[src/rtl/usb_buffer_arbiter.sv]
// usb_buffer_arbiter: reservation controller granting the shared USB packet buffer to one transfer at a time
//  Ports:
//   clk, nRst                  clock, asynchronous active-low reset
//   txPacketSizeChanged        TX fill request strobe, txPacketDataSize sampled with it
//   rxDataReady                RX drain request strobe
//   bufferOccupancy            current buffer byte count
//   flush                      level request to abort and clear the buffer
//   bufferReserved, owner      ownership status (owner: 00 none, 01 TX, 10 RX, 11 flush)
//   clearBuffer                held high for the whole flush
//   txDone, rxDone             completion pulses
//   timeoutErr, sizeErr        error pulses (stall abort / bad size or overfill)
module usb_buffer_arbiter #(
  parameter int DEPTH       = 64,
  parameter int OCC_W       = 7,
  parameter int TIMEOUT_CYC = 1023,
  parameter int TMO_W       = 10
) (
  input  logic             clk,
  input  logic             nRst,
  input  logic             txPacketSizeChanged,
  input  logic [OCC_W-1:0] txPacketDataSize,
  input  logic             rxDataReady,
  input  logic [OCC_W-1:0] bufferOccupancy,
  input  logic             flush,
  output logic             bufferReserved,
  output logic [1:0]       owner,
  output logic             clearBuffer,
  output logic             txDone,
  output logic             rxDone,
  output logic             timeoutErr,
  output logic             sizeErr
);
  typedef enum logic [1:0] {IDLE = 2'b00, WRITE = 2'b01, READ = 2'b10, FLUSH = 2'b11} state_t;
  localparam logic [OCC_W-1:0] DEPTH_C = OCC_W'(DEPTH);
  localparam logic [TMO_W-1:0] TMO_C   = TMO_W'(TIMEOUT_CYC);
  localparam logic             TMO_EN  = TIMEOUT_CYC != 0;
  state_t           state_q, state_d;
  logic             tx_pend_q, tx_pend_d, rx_pend_q, rx_pend_d;
  logic [OCC_W-1:0] pend_size_q, pend_size_d, size_q, size_d, occ_q, tx_size;
  logic [TMO_W-1:0] cnt_q, cnt_d, cnt_inc;
  logic             res_q, clr_q, tx_done_q, tx_done_d, rx_done_q, rx_done_d;
  logic             tmo_q, tmo_d, size_err_q, size_err_d, tmo_hit, occ_zero;
  logic [1:0]       owner_q;
  assign cnt_inc  = (cnt_q == '1) ? cnt_q : cnt_q + 1'b1;
  assign tmo_hit  = TMO_EN && (cnt_inc == TMO_C);
  assign occ_zero = bufferOccupancy == '0;
  // a fresh strobe carries the newest size; otherwise use the queued one
  assign tx_size  = txPacketSizeChanged ? txPacketDataSize : pend_size_q;
  always_comb begin
    state_d     = state_q;
    tx_pend_d   = tx_pend_q | txPacketSizeChanged;
    rx_pend_d   = rx_pend_q | rxDataReady;
    pend_size_d = txPacketSizeChanged ? txPacketDataSize : pend_size_q;
    size_d      = size_q;
    tx_done_d   = 1'b0;
    rx_done_d   = 1'b0;
    tmo_d       = 1'b0;
    size_err_d  = 1'b0;
    if (flush) state_d = FLUSH;
    else
      case (state_q)
        IDLE:
          if (txPacketSizeChanged || tx_pend_q) begin
            tx_pend_d = 1'b0;
            if (tx_size == '0 || tx_size > DEPTH_C) size_err_d = 1'b1;
            else begin
              state_d = WRITE;
              size_d  = tx_size;
            end
          end else if (rxDataReady || rx_pend_q) begin
            rx_pend_d = 1'b0;
            if (occ_zero) rx_done_d = 1'b1;
            else state_d = READ;
          end
        WRITE:
          if (bufferOccupancy == size_q) begin
            tx_done_d = 1'b1;
            state_d   = IDLE;
          end else if (bufferOccupancy > size_q) begin
            size_err_d = 1'b1;
            state_d    = FLUSH;
          end else if (tmo_hit) begin
            tmo_d   = 1'b1;
            state_d = FLUSH;
          end
        READ:
          if (occ_zero) begin
            rx_done_d = 1'b1;
            state_d   = IDLE;
          end else if (tmo_hit) begin
            tmo_d   = 1'b1;
            state_d = FLUSH;
          end
        default: if (occ_zero) state_d = IDLE;
      endcase
    if (state_d == FLUSH && state_q != FLUSH) begin
      tx_pend_d = 1'b0;
      rx_pend_d = 1'b0;
    end
    // stall counter only runs while a transfer stays put with occupancy unchanged
    cnt_d = ((state_q == WRITE || state_q == READ) && state_d == state_q && bufferOccupancy == occ_q) ? cnt_inc : '0;
  end
  always_ff @(posedge clk or negedge nRst) begin
    if (!nRst) begin
      state_q     <= IDLE;
      tx_pend_q   <= 1'b0;
      rx_pend_q   <= 1'b0;
      pend_size_q <= '0;
      size_q      <= '0;
      occ_q       <= '0;
      cnt_q       <= '0;
      res_q       <= 1'b0;
      owner_q     <= 2'b00;
      clr_q       <= 1'b0;
      tx_done_q   <= 1'b0;
      rx_done_q   <= 1'b0;
      tmo_q       <= 1'b0;
      size_err_q  <= 1'b0;
    end else begin
      state_q     <= state_d;
      tx_pend_q   <= tx_pend_d;
      rx_pend_q   <= rx_pend_d;
      pend_size_q <= pend_size_d;
      size_q      <= size_d;
      occ_q       <= bufferOccupancy;
      cnt_q       <= cnt_d;
      res_q       <= state_d != IDLE;
      owner_q     <= state_d;
      clr_q       <= state_d == FLUSH;
      tx_done_q   <= tx_done_d;
      rx_done_q   <= rx_done_d;
      tmo_q       <= tmo_d;
      size_err_q  <= size_err_d;
    end
  end
  assign bufferReserved = res_q;
  assign owner          = owner_q;
  assign clearBuffer    = clr_q;
  assign txDone         = tx_done_q;
  assign rxDone         = rx_done_q;
  assign timeoutErr     = tmo_q;
  assign sizeErr        = size_err_q;
endmodule

[config.mk]
export PLATFORM = ihp-sg13g2
export DESIGN_NAME = usb_buffer_arbiter
export DESIGN_NICKNAME = d
export VERILOG_FILES = /design/src/rtl/usb_buffer_arbiter.sv
export SDC_FILE = /design/constraint.sdc
export NUM_CORES = 1
export LEC_CHECK = 0
export ABC_AREA = 0
export BUFFER_PORTS_ARGS = -buffer_cell sg13g2_buf_2
export CORE_ASPECT_RATIO = 0.5
export CORE_UTILIZATION = 41
export CTS_CLUSTER_DIAMETER = 50
export DETAILED_ROUTE_END_ITERATION = 16
export PLACE_DENSITY = 0.63
export SLEW_MARGIN = 40
export SYNTH_ARGS = -nofsm -noshare
export SYNTH_HDL_FRONTEND = slang
export SYNTH_SLANG_ARGS = --single-unit
[constraint.sdc]
create_clock -name clk -period 1.67 [get_ports clk]
set_input_delay 0.4175 -clock clk [delete_from_list [all_inputs] [get_ports clk]]
set_output_delay 0.4175 -clock clk [all_outputs]
set_load 0.05 [all_outputs]
==> results of run 1 <==
kinds of logic after synthesis:
kind of cell / after synthesis / share of synthesized area
AOI/OAI and AO/OA: 30 / 0.0808
xor gates and xnor gates: 16 / 0.0605
buffers and inverters: 14 / 0.0251
DFF: 41 / 0.523
muxes: 14 / 0.0662
and+or+nand+nor: 90 / 0.244
final cells by class:
type                    count  area (um2)
flip-flops and latches     41        2010
fillers                   509        4320
multi-input cells         150        1730
repair buffers             57         479
clock inverters             7        38.1
clock buffers               9         131
inverters                   9        49.0
power by group:
group          internal [uW]  switching (uW)
registers               1350            16.4
logic                   65.2            80.2
clock network            210             229
total                   1630             326
cells in the final DEF (no fill, tap or decap), types with 6 or more instances in the layout:
master           count
sg13g2_o21ai_1       8
sg13g2_buf_1        27
sg13g2_nor3_1       10
sg13g2_nor2b_1       9
sg13g2_dfrbpq_1     41
sg13g2_a21oi_1      13
sg13g2_nor4_1        6
sg13g2_buf_2        28
sg13g2_buf_4        11
sg13g2_xor2_1        9
sg13g2_xnor2_1       7
sg13g2_inv_1        16
sg13g2_nand2b_1     11
sg13g2_nor2_1        8
sg13g2_nand2_1      10
sg13g2_mux2_1       14
worst paths after layout:
path                                        from               endpoint  slack (ns)  depth (start not counted)
min in group asynchronous                   nRst     cnt_q[0]$_DFF_PN0_        0.43                          1
min                           bufferOccupancy[5]     occ_q[5]$_DFF_PN0_        0.32                          1
max                           cnt_q[0]$_DFF_PN0_     cnt_q[1]$_DFF_PN0_        0.20                          8
max in group asynchronous                   nRst    tx_pend_q$_DFF_PN0_        0.95                          2
min reg2reg                size_q[1]$_DFFE_PN0P_  size_q[1]$_DFFE_PN0P_        0.33                          1
max reg2reg                   cnt_q[0]$_DFF_PN0_     cnt_q[1]$_DFF_PN0_        0.20                          8
metal layers:
metal,GRT usage,vias up,part of all wire
Metal5,0,-,0.0079
Metal4,0,5,0.015
Metal3,0.0835,31,0.43
Metal2,0.128,725,0.55
Metal1,-,897,-
critical path: cells and delay by family (launching register included):
family,cells,cell delay (ns)
buf+inv,1,0.15
compound gates,3,0.39
flops,1,0.25
simple gates,4,0.57
per-stage QoR:
step | hold slack [ns] | setup slack (ns) | instances | cell area, um2
floorplan | 0.294 | 0.193 | 205 | 3840
global placement | 0.314 | 0.0481 | 257 | 4270
detailed placement | 0.321 | 0.00916 | 257 | 4270
CTS | 0.316 | 0.217 | 273 | 4440
global route | 0.303 | 0.0959 | 273 | 4440
finish | 0.323 | 0.200 | 273 | 4440
sequential cells by signal, summed over array words and instances, names as in the netlist, 2 cells and up:
signal,cells
owner,2
occ_q,7
size_q,7
cnt_q,10
pend_size_q,7
==> results.md, run 1 <==
- The type of element capturing the critical path is a flip-flop.
- The die covers 0.0178 mm2.
- The number of pins exceeding their max-slew limit in the final report is 0.
- Clock-pin slew was measured on the worst setup and hold paths at 0.04 ns.
- After synthesis, the cell types taking the most area are sg13g2_dfrbpq_1 (52%), sg13g2_mux2_1 (6.6%), sg13g2_xor2_1 (3.4%).
- The max-fanout violation count is 0.
- The total of warnings raised by yosys is 1.
- The H-tree was split into 3 levels.
- The clock reaches the later pin of the worst-skew pair after 0.23 ns.
- The cell with the most instances after synthesis is sg13g2_dfrbpq_1.
- The combined global-route utilization of all metal layers is 0.0518.
- The worst hold path belongs to the class in2reg.
- For this run, design rule violations remaining after detail routing come to 0.
- sg13g2_dfrbpq_1 takes more of the synthesized area than any other cell.
- The total length of routed wires is 6.45 mm.
- Setup repair after global routing left no endpoint under its margin.
- The routability-driven placement congestion ratio is 0.475.
- The first detailed-routing pass took 4 iterations.
- The critical path goes through and4_2 -> and3_1 -> nand2b_2 -> a21oi_1 -> o21ai_1 -> a22oi_1 -> buf_4 -> nor3_1.
- The clock drives 41 sinks.
- The final layout contains 287 nets.
- The synthesized cell area is 0.00384 mm2.
- Dividing the detail-routed wire length by the instance count gives 23.6 um.
- The transition time at the pin with the least slew margin is 0.220 ns.
- The sequential area share after synthesis is 0.523.
- The floorplan step set the die width to 172 um.
- After floorplanning, the core was divided into 17 placement rows.
- For the final routed database, the setup TNS stands at 0 ns.
- In this run the remaining antenna-violating nets after routing total 0.
- The clock tree from TritonCTS is built.
- Of all nets on the critical path, the largest fanout is 7.
- The clock passes through at most 2 buffers.
- The aggregate global routing overflow is 0.
- The routed layout has 1658 vias.
- The utilization after layout is 0.507.
- The number of instances in the synthesized netlist is 205.
- The tree is rooted in a sg13g2_buf_4.
- In this run the static leakage power is 0.288 uW.
- The via count of the first global-routing pass is 1743.
- After clock tree synthesis, the setup repair step added 0 buffers.
- The final hold violation count was 0.
- The repair_antennas step left the layout with diodes totalling 0.
- The number of synthesized register bits is 41.
- Measured along the y axis, the die boundary spans 103 um.
- Synthesis produced a netlist with a net count of 224.
- The number of distinct library cells after synthesis is 33.
- Dividing the final minimum period by the clock period gives 0.881.
- From synthesis to final layout, the design area changed by 15.7%.
- The pin count of the biggest net entering global routing is 9.
- The flow ran to the end, and the final reports show no timing, DRC or antenna violations.
- The type of the worst setup path is reg2reg.
- The post-layout minimum cycle time is 1.47 ns.
- In the final layout, the share of cells above drive strength 1 is 0.179.
- The number of DRC markers after the initial detailed-route iteration is 146.
- The clock arrives with 0.00537 ns of skew.
- Data on the critical path is required at its endpoint by 1.78 ns.
- The worst path arrival time is 1.58 ns.
- Hold repair after CTS inserted 0 buffers.
- The initial utilization of the core area, before any placement, comes to 0.438.
- The number of failing setup endpoints in the final timing report is 0.
- The achievable frequency is 0.680 GHz.
- The number of I/O pins is 27.
- The nature of the critical path startpoint is a flip-flop.
- The detail-routed via count per cell is 6.07.
- The total half-perimeter wirelength after legalization and detailed placement is 4.97 mm.
- The number of max-capacitance violations reported is 0.
- The initial antenna violation count came to 0.
- The number of cells upsized or downsized after cts is 0.
- The area fraction of the dominant cell type after synthesis is 0.523.
- In this run the mean area of a mapped cell was 18.7 um2.
- In this run the tool buffered the top-level ports with 26 buffer cells.
- In the detailed route, the total length drawn on Metal3 is 2.76 mm.
- The Metal2 layer wirelength in the final routing is 3.54 mm.
- The maximum vdd drop is 0.00302 V.
- The power per cell area is 440 mW/mm2.
- The core region is 0.00876 mm2.
- For this run, the slowest stage of the critical path takes 0.25 ns.
- Power comes to 1950 uW.
- The cell at the slowest stage of the critical path is sg13g2_dfrbpq_1.
- Sorting the synthesized cells by how often they occur yields sg13g2_dfrbpq_1 (41), sg13g2_mux2_1 (14), sg13g2_a21oi_1 (13).
- The Metal4 wire length is 99 um.
- The design received a total of 0 well taps at floorplan.
- Buffers inserted during clock tree synthesis total 9.
- The relative slew slack is 0.912.
- Among all flip-flop cells after synthesis, the most frequent one is sg13g2_dfrbpq_1.
- The wire length of the first global-routing pass is 10.4 mm.
Power figures use the tool's default switching activity.
==> inputs of run 2 (changes only) <==
--- a/config.mk
+++ b/config.mk
@@ -8,10 +8,11 @@
 export ABC_AREA = 0
 export BUFFER_PORTS_ARGS = -buffer_cell sg13g2_buf_2
 export CORE_ASPECT_RATIO = 0.5
+export CORE_MARGIN = 20
 export CORE_UTILIZATION = 41
 export CTS_CLUSTER_DIAMETER = 50
 export DETAILED_ROUTE_END_ITERATION = 16
-export PLACE_DENSITY = 0.63
+export PLACE_DENSITY = 0.65
 export SLEW_MARGIN = 40
 export SYNTH_ARGS = -nofsm -noshare
 export SYNTH_HDL_FRONTEND = slang
==> constraint.sdc (replaced) <==
create_clock -name clk -period 1.2 [get_ports clk]
set_input_delay 0.3 -clock clk [delete_from_list [all_inputs] [get_ports clk]]
set_output_delay 0.3 -clock clk [all_outputs]
set_load 0.05 [all_outputs]
==> results.md, run 2 (synthesized netlist as in run 1, its figures left out) <==
- In the final layout, flip-flops and latches occupy 0.00202 mm2.
- Along the worst path, the maximum fanout reaches 8.
- The floorplan die width is 177 um.
- The final reports fail on negative setup slack.
- The setup slack at placement is -0.390 ns.
- The worst setup path is of the reg2reg kind.
- The routability-driven placement congestion ratio is 0.479.
- The worst path arrival time is 1.51 ns.
- Counting along the longest clock path gives a buffer depth of 2.
- Counting the buffers created by CTS gives 9.
- After layout, the worst setup slack is -0.204 ns.
- The number of fillers in the final layout is 468.
- The floorplan step defined a die boundary enclosing 0.0192 mm2.
- Across the VDD grid, the largest voltage drop is 0.00720 V.
- Across the routed clock network, the largest skew measured is 0.00684 ns.
- In this run the worst setup path begins at size_q[1]$_DFFE_PN0P_.
- The hold-critical path depth is 2.
- The initial antenna violation count is 0.
- Setup violations remaining at the end of the flow were counted as 22.
- The critical path goes through nand2b_1 -> nand4_1 -> a221oi_1 -> nor4_2 -> o21ai_1 -> a22oi_1 -> buf_8 -> nor4_2.
- The total length of routed wires is 7.36 mm.
- Setup repair after global routing could not meet its margin everywhere.
- The total area of multi-input combinational cells is 0.00181 mm2.
- The worst setup path is captured at a flip-flop.
- In the global route stage, overall resource usage came out at 0.0553.
- The combinational power share is 0.088.
- The clock sink total is 41.
- STA puts the critical path data required time at 1.30 ns.
- In this run the register-to-register setup slack is -0.20 ns.
- The top cell types in the final layout, fill and taps aside, are sg13g2_buf_1 (89), sg13g2_dfrbpq_1 (35), sg13g2_buf_2 (33).
- Of the total power, the clock network draws 0.226.
- The register with the most flip-flops in the layout has 10 of them.
- The region available for standard cell placement spans 0.00876 mm2.
- After the first detailed-routing iteration, the DRC count stood at 169.
- The root cell of the clock tree is sg13g2_buf_4.
- In this run the number of H-tree levels came out at 3.
- The nature of the critical path startpoint is a flip-flop.
- The die is 108 um tall.
- The number of pins exceeding their max-slew limit in the final report is 0.
- The number of nets with antenna violations after routing is 0.
- The via count of the first global-routing pass is 2073.
- The critical register-to-register path startpoint is size_q[1]$_DFFE_PN0P_.
- Headroom to the max-slew limit came out at 0.919.
- For this run the aggregate overflow at the end of global routing stands at 0.
- In this run the number of cells on the critical path is 8.
- For the final routed database, the setup TNS stands at -2.43 ns.
- Dividing the detail-routed via count by the number of cells gives 5.69.
- Across the placement rows, the number of tap cells is 0.
- The clock tree from TritonCTS is built.
- In this run the worst hold path is classified as in2reg.
- The flow ran to the end, but the final reports show violations.
- The final hold violation count is 0.
- In the final design database the tool counted 356 nets.
- The HPWL after detailed placement is 5.59 mm.
- The leakage dissipation is 0.258 uW.
- Grouping stages by cell kind, the critical path spends the most delay in compound AO/OA/AOI/OAI gates.
- In the finished design, the share of the clock period the worst path needs comes to 1.17.
- The register with the most flip-flops is cnt_q.
- The initialized floorplan defines 17 standard-cell rows.
- 0 antenna diodes ended up in the layout.
- Relative to the synthesized area, the layout overhead comes to 32.3%.
- The share of total power dissipated in sequential elements is 0.687.
- Max-cap violations in this run came to 0.
- The slowest stage of the critical path belongs to the cell sg13g2_a221oi_1.
- The pre-antenna-repair detailed-routing pass consisted of 4 iterations.
- In this run the count of I/O pins placed on the die edge is 27.
- Summing internal, switching and leakage power gives 2780 uW.
- The max-fanout violation count is 0.
- The switching fraction of total power is 0.174.
- Summed over all nets, the switching power comes to 482 uW.
- The pin count of the biggest net entering global routing is 9.
- The wire length of the first global-routing pass is 12.2 mm.
- At the pin with the least slew margin, the transition time is 0.202 ns.
- The power per cell area is 547 mW/mm2.
- In this design, the stage delay of the slowest critical-path cell is 0.21 ns.
- In the final layout, the share of cells above drive strength 1 is 0.213.
- The routed wire length per instance is 21.5 um.
- Derived from the worst setup path, the maximum achievable clock frequency is 0.712 GHz.
- Across all layers, the routed design uses 1946 vias.
- For this configuration, the core starts out at a cell density of 0.438.
- The count of buffers added on input and output ports is 26.
- Internal power comes to 2290 uW.
- The post-layout minimum cycle time is 1.40 ns.
- The cell seen most often among critical-path stages is sg13g2_nor4_2.
- Following the worst setup path forward leads to its endpoint at cnt_q[5]$_DFF_PN0_.
- Buffers inserted to repair hold after CTS numbered 0.
- Together, buffers and inverters on the worst path number 1.
- The clock-pin slew on the worst setup and hold paths is 0.05 ns.
- The end of the worst register-to-register path is cnt_q[5]$_DFF_PN0_.
- The most common cell after layout, fill and taps aside is sg13g2_buf_1.
- After detailed routing, the number of remaining DRC violations is 0.
- Clock latency on the worst-skew pair, taken at its later pin, is 0.24 ns.
- The worst-case reg-to-reg path depth is 8.
## run 2: area by class of cell
type | count | area share
Sequential cell | 41 | 0.398
Multi-Input combinational cell | 150 | 0.356
Timing Repair Buffer | 126 | 0.203
Clock buffer | 9 | 0.0257
Inverter | 9 | 0.00965
Clock inverter | 7 | 0.00751
## run 2: repair_timing
action | 4_1_cts | 5_1_grt
gates cloned | 0 | 0
setup endpoints to repair | 24 | 26
setup buffers | 14 | 6
endpoints found under the hold margin | 0 | 0
resized for setup | 10 | 9
pin swaps | 15 | 12
## run 2: worst min path at each step
stage                                   from                       end
floorplan                rx_pend_q$_DFF_PN0_       rx_pend_q$_DFF_PN0_
global placement    pend_size_q[5]$_DFF_PN0_  pend_size_q[5]$_DFF_PN0_
detailed placement  pend_size_q[0]$_DFF_PN0_  pend_size_q[0]$_DFF_PN0_
CTS                       bufferOccupancy[1]        occ_q[1]$_DFF_PN0_
global route              bufferOccupancy[1]        occ_q[1]$_DFF_PN0_
finish                    bufferOccupancy[1]        occ_q[1]$_DFF_PN0_
## run 2: metrics by stage
stage / std cells / utilization / hold WS (ns) / cell area (um2)
global route: 342 / 0.580 / 0.217 / 5080
floorplan: 205 / - / 0.294 / 3870
CTS: 344 / 0.577 / 0.230 / 5060
global placement: 316 / 0.543 / 0.332 / 4760
detailed placement: 316 / 0.543 / 0.337 / 4760
finish: 342 / 0.580 / 0.239 / 5080
## run 2: routing by layer
metal / up-vias / global-route usage / routed length [um]
Metal2: 862 / 0.141 / 4090
Metal4: 2 / 0 / 209
Metal1: 1033 / - / -
Metal5: - / 0 / 7
Metal3: 49 / 0.0867 / 3050
## run 2: power by group through the flow
stage          Combinational [uW]  Sequential (uW)  Clock, uW
2_1_floorplan                96.5             1940          0
3_3_place_gp                  231             1920          0
3_5_place_dp                  235             1930          0
4_1_cts                       242             1900        642
5_1_grt                       268             1910        705
6_report                      244             1910        626
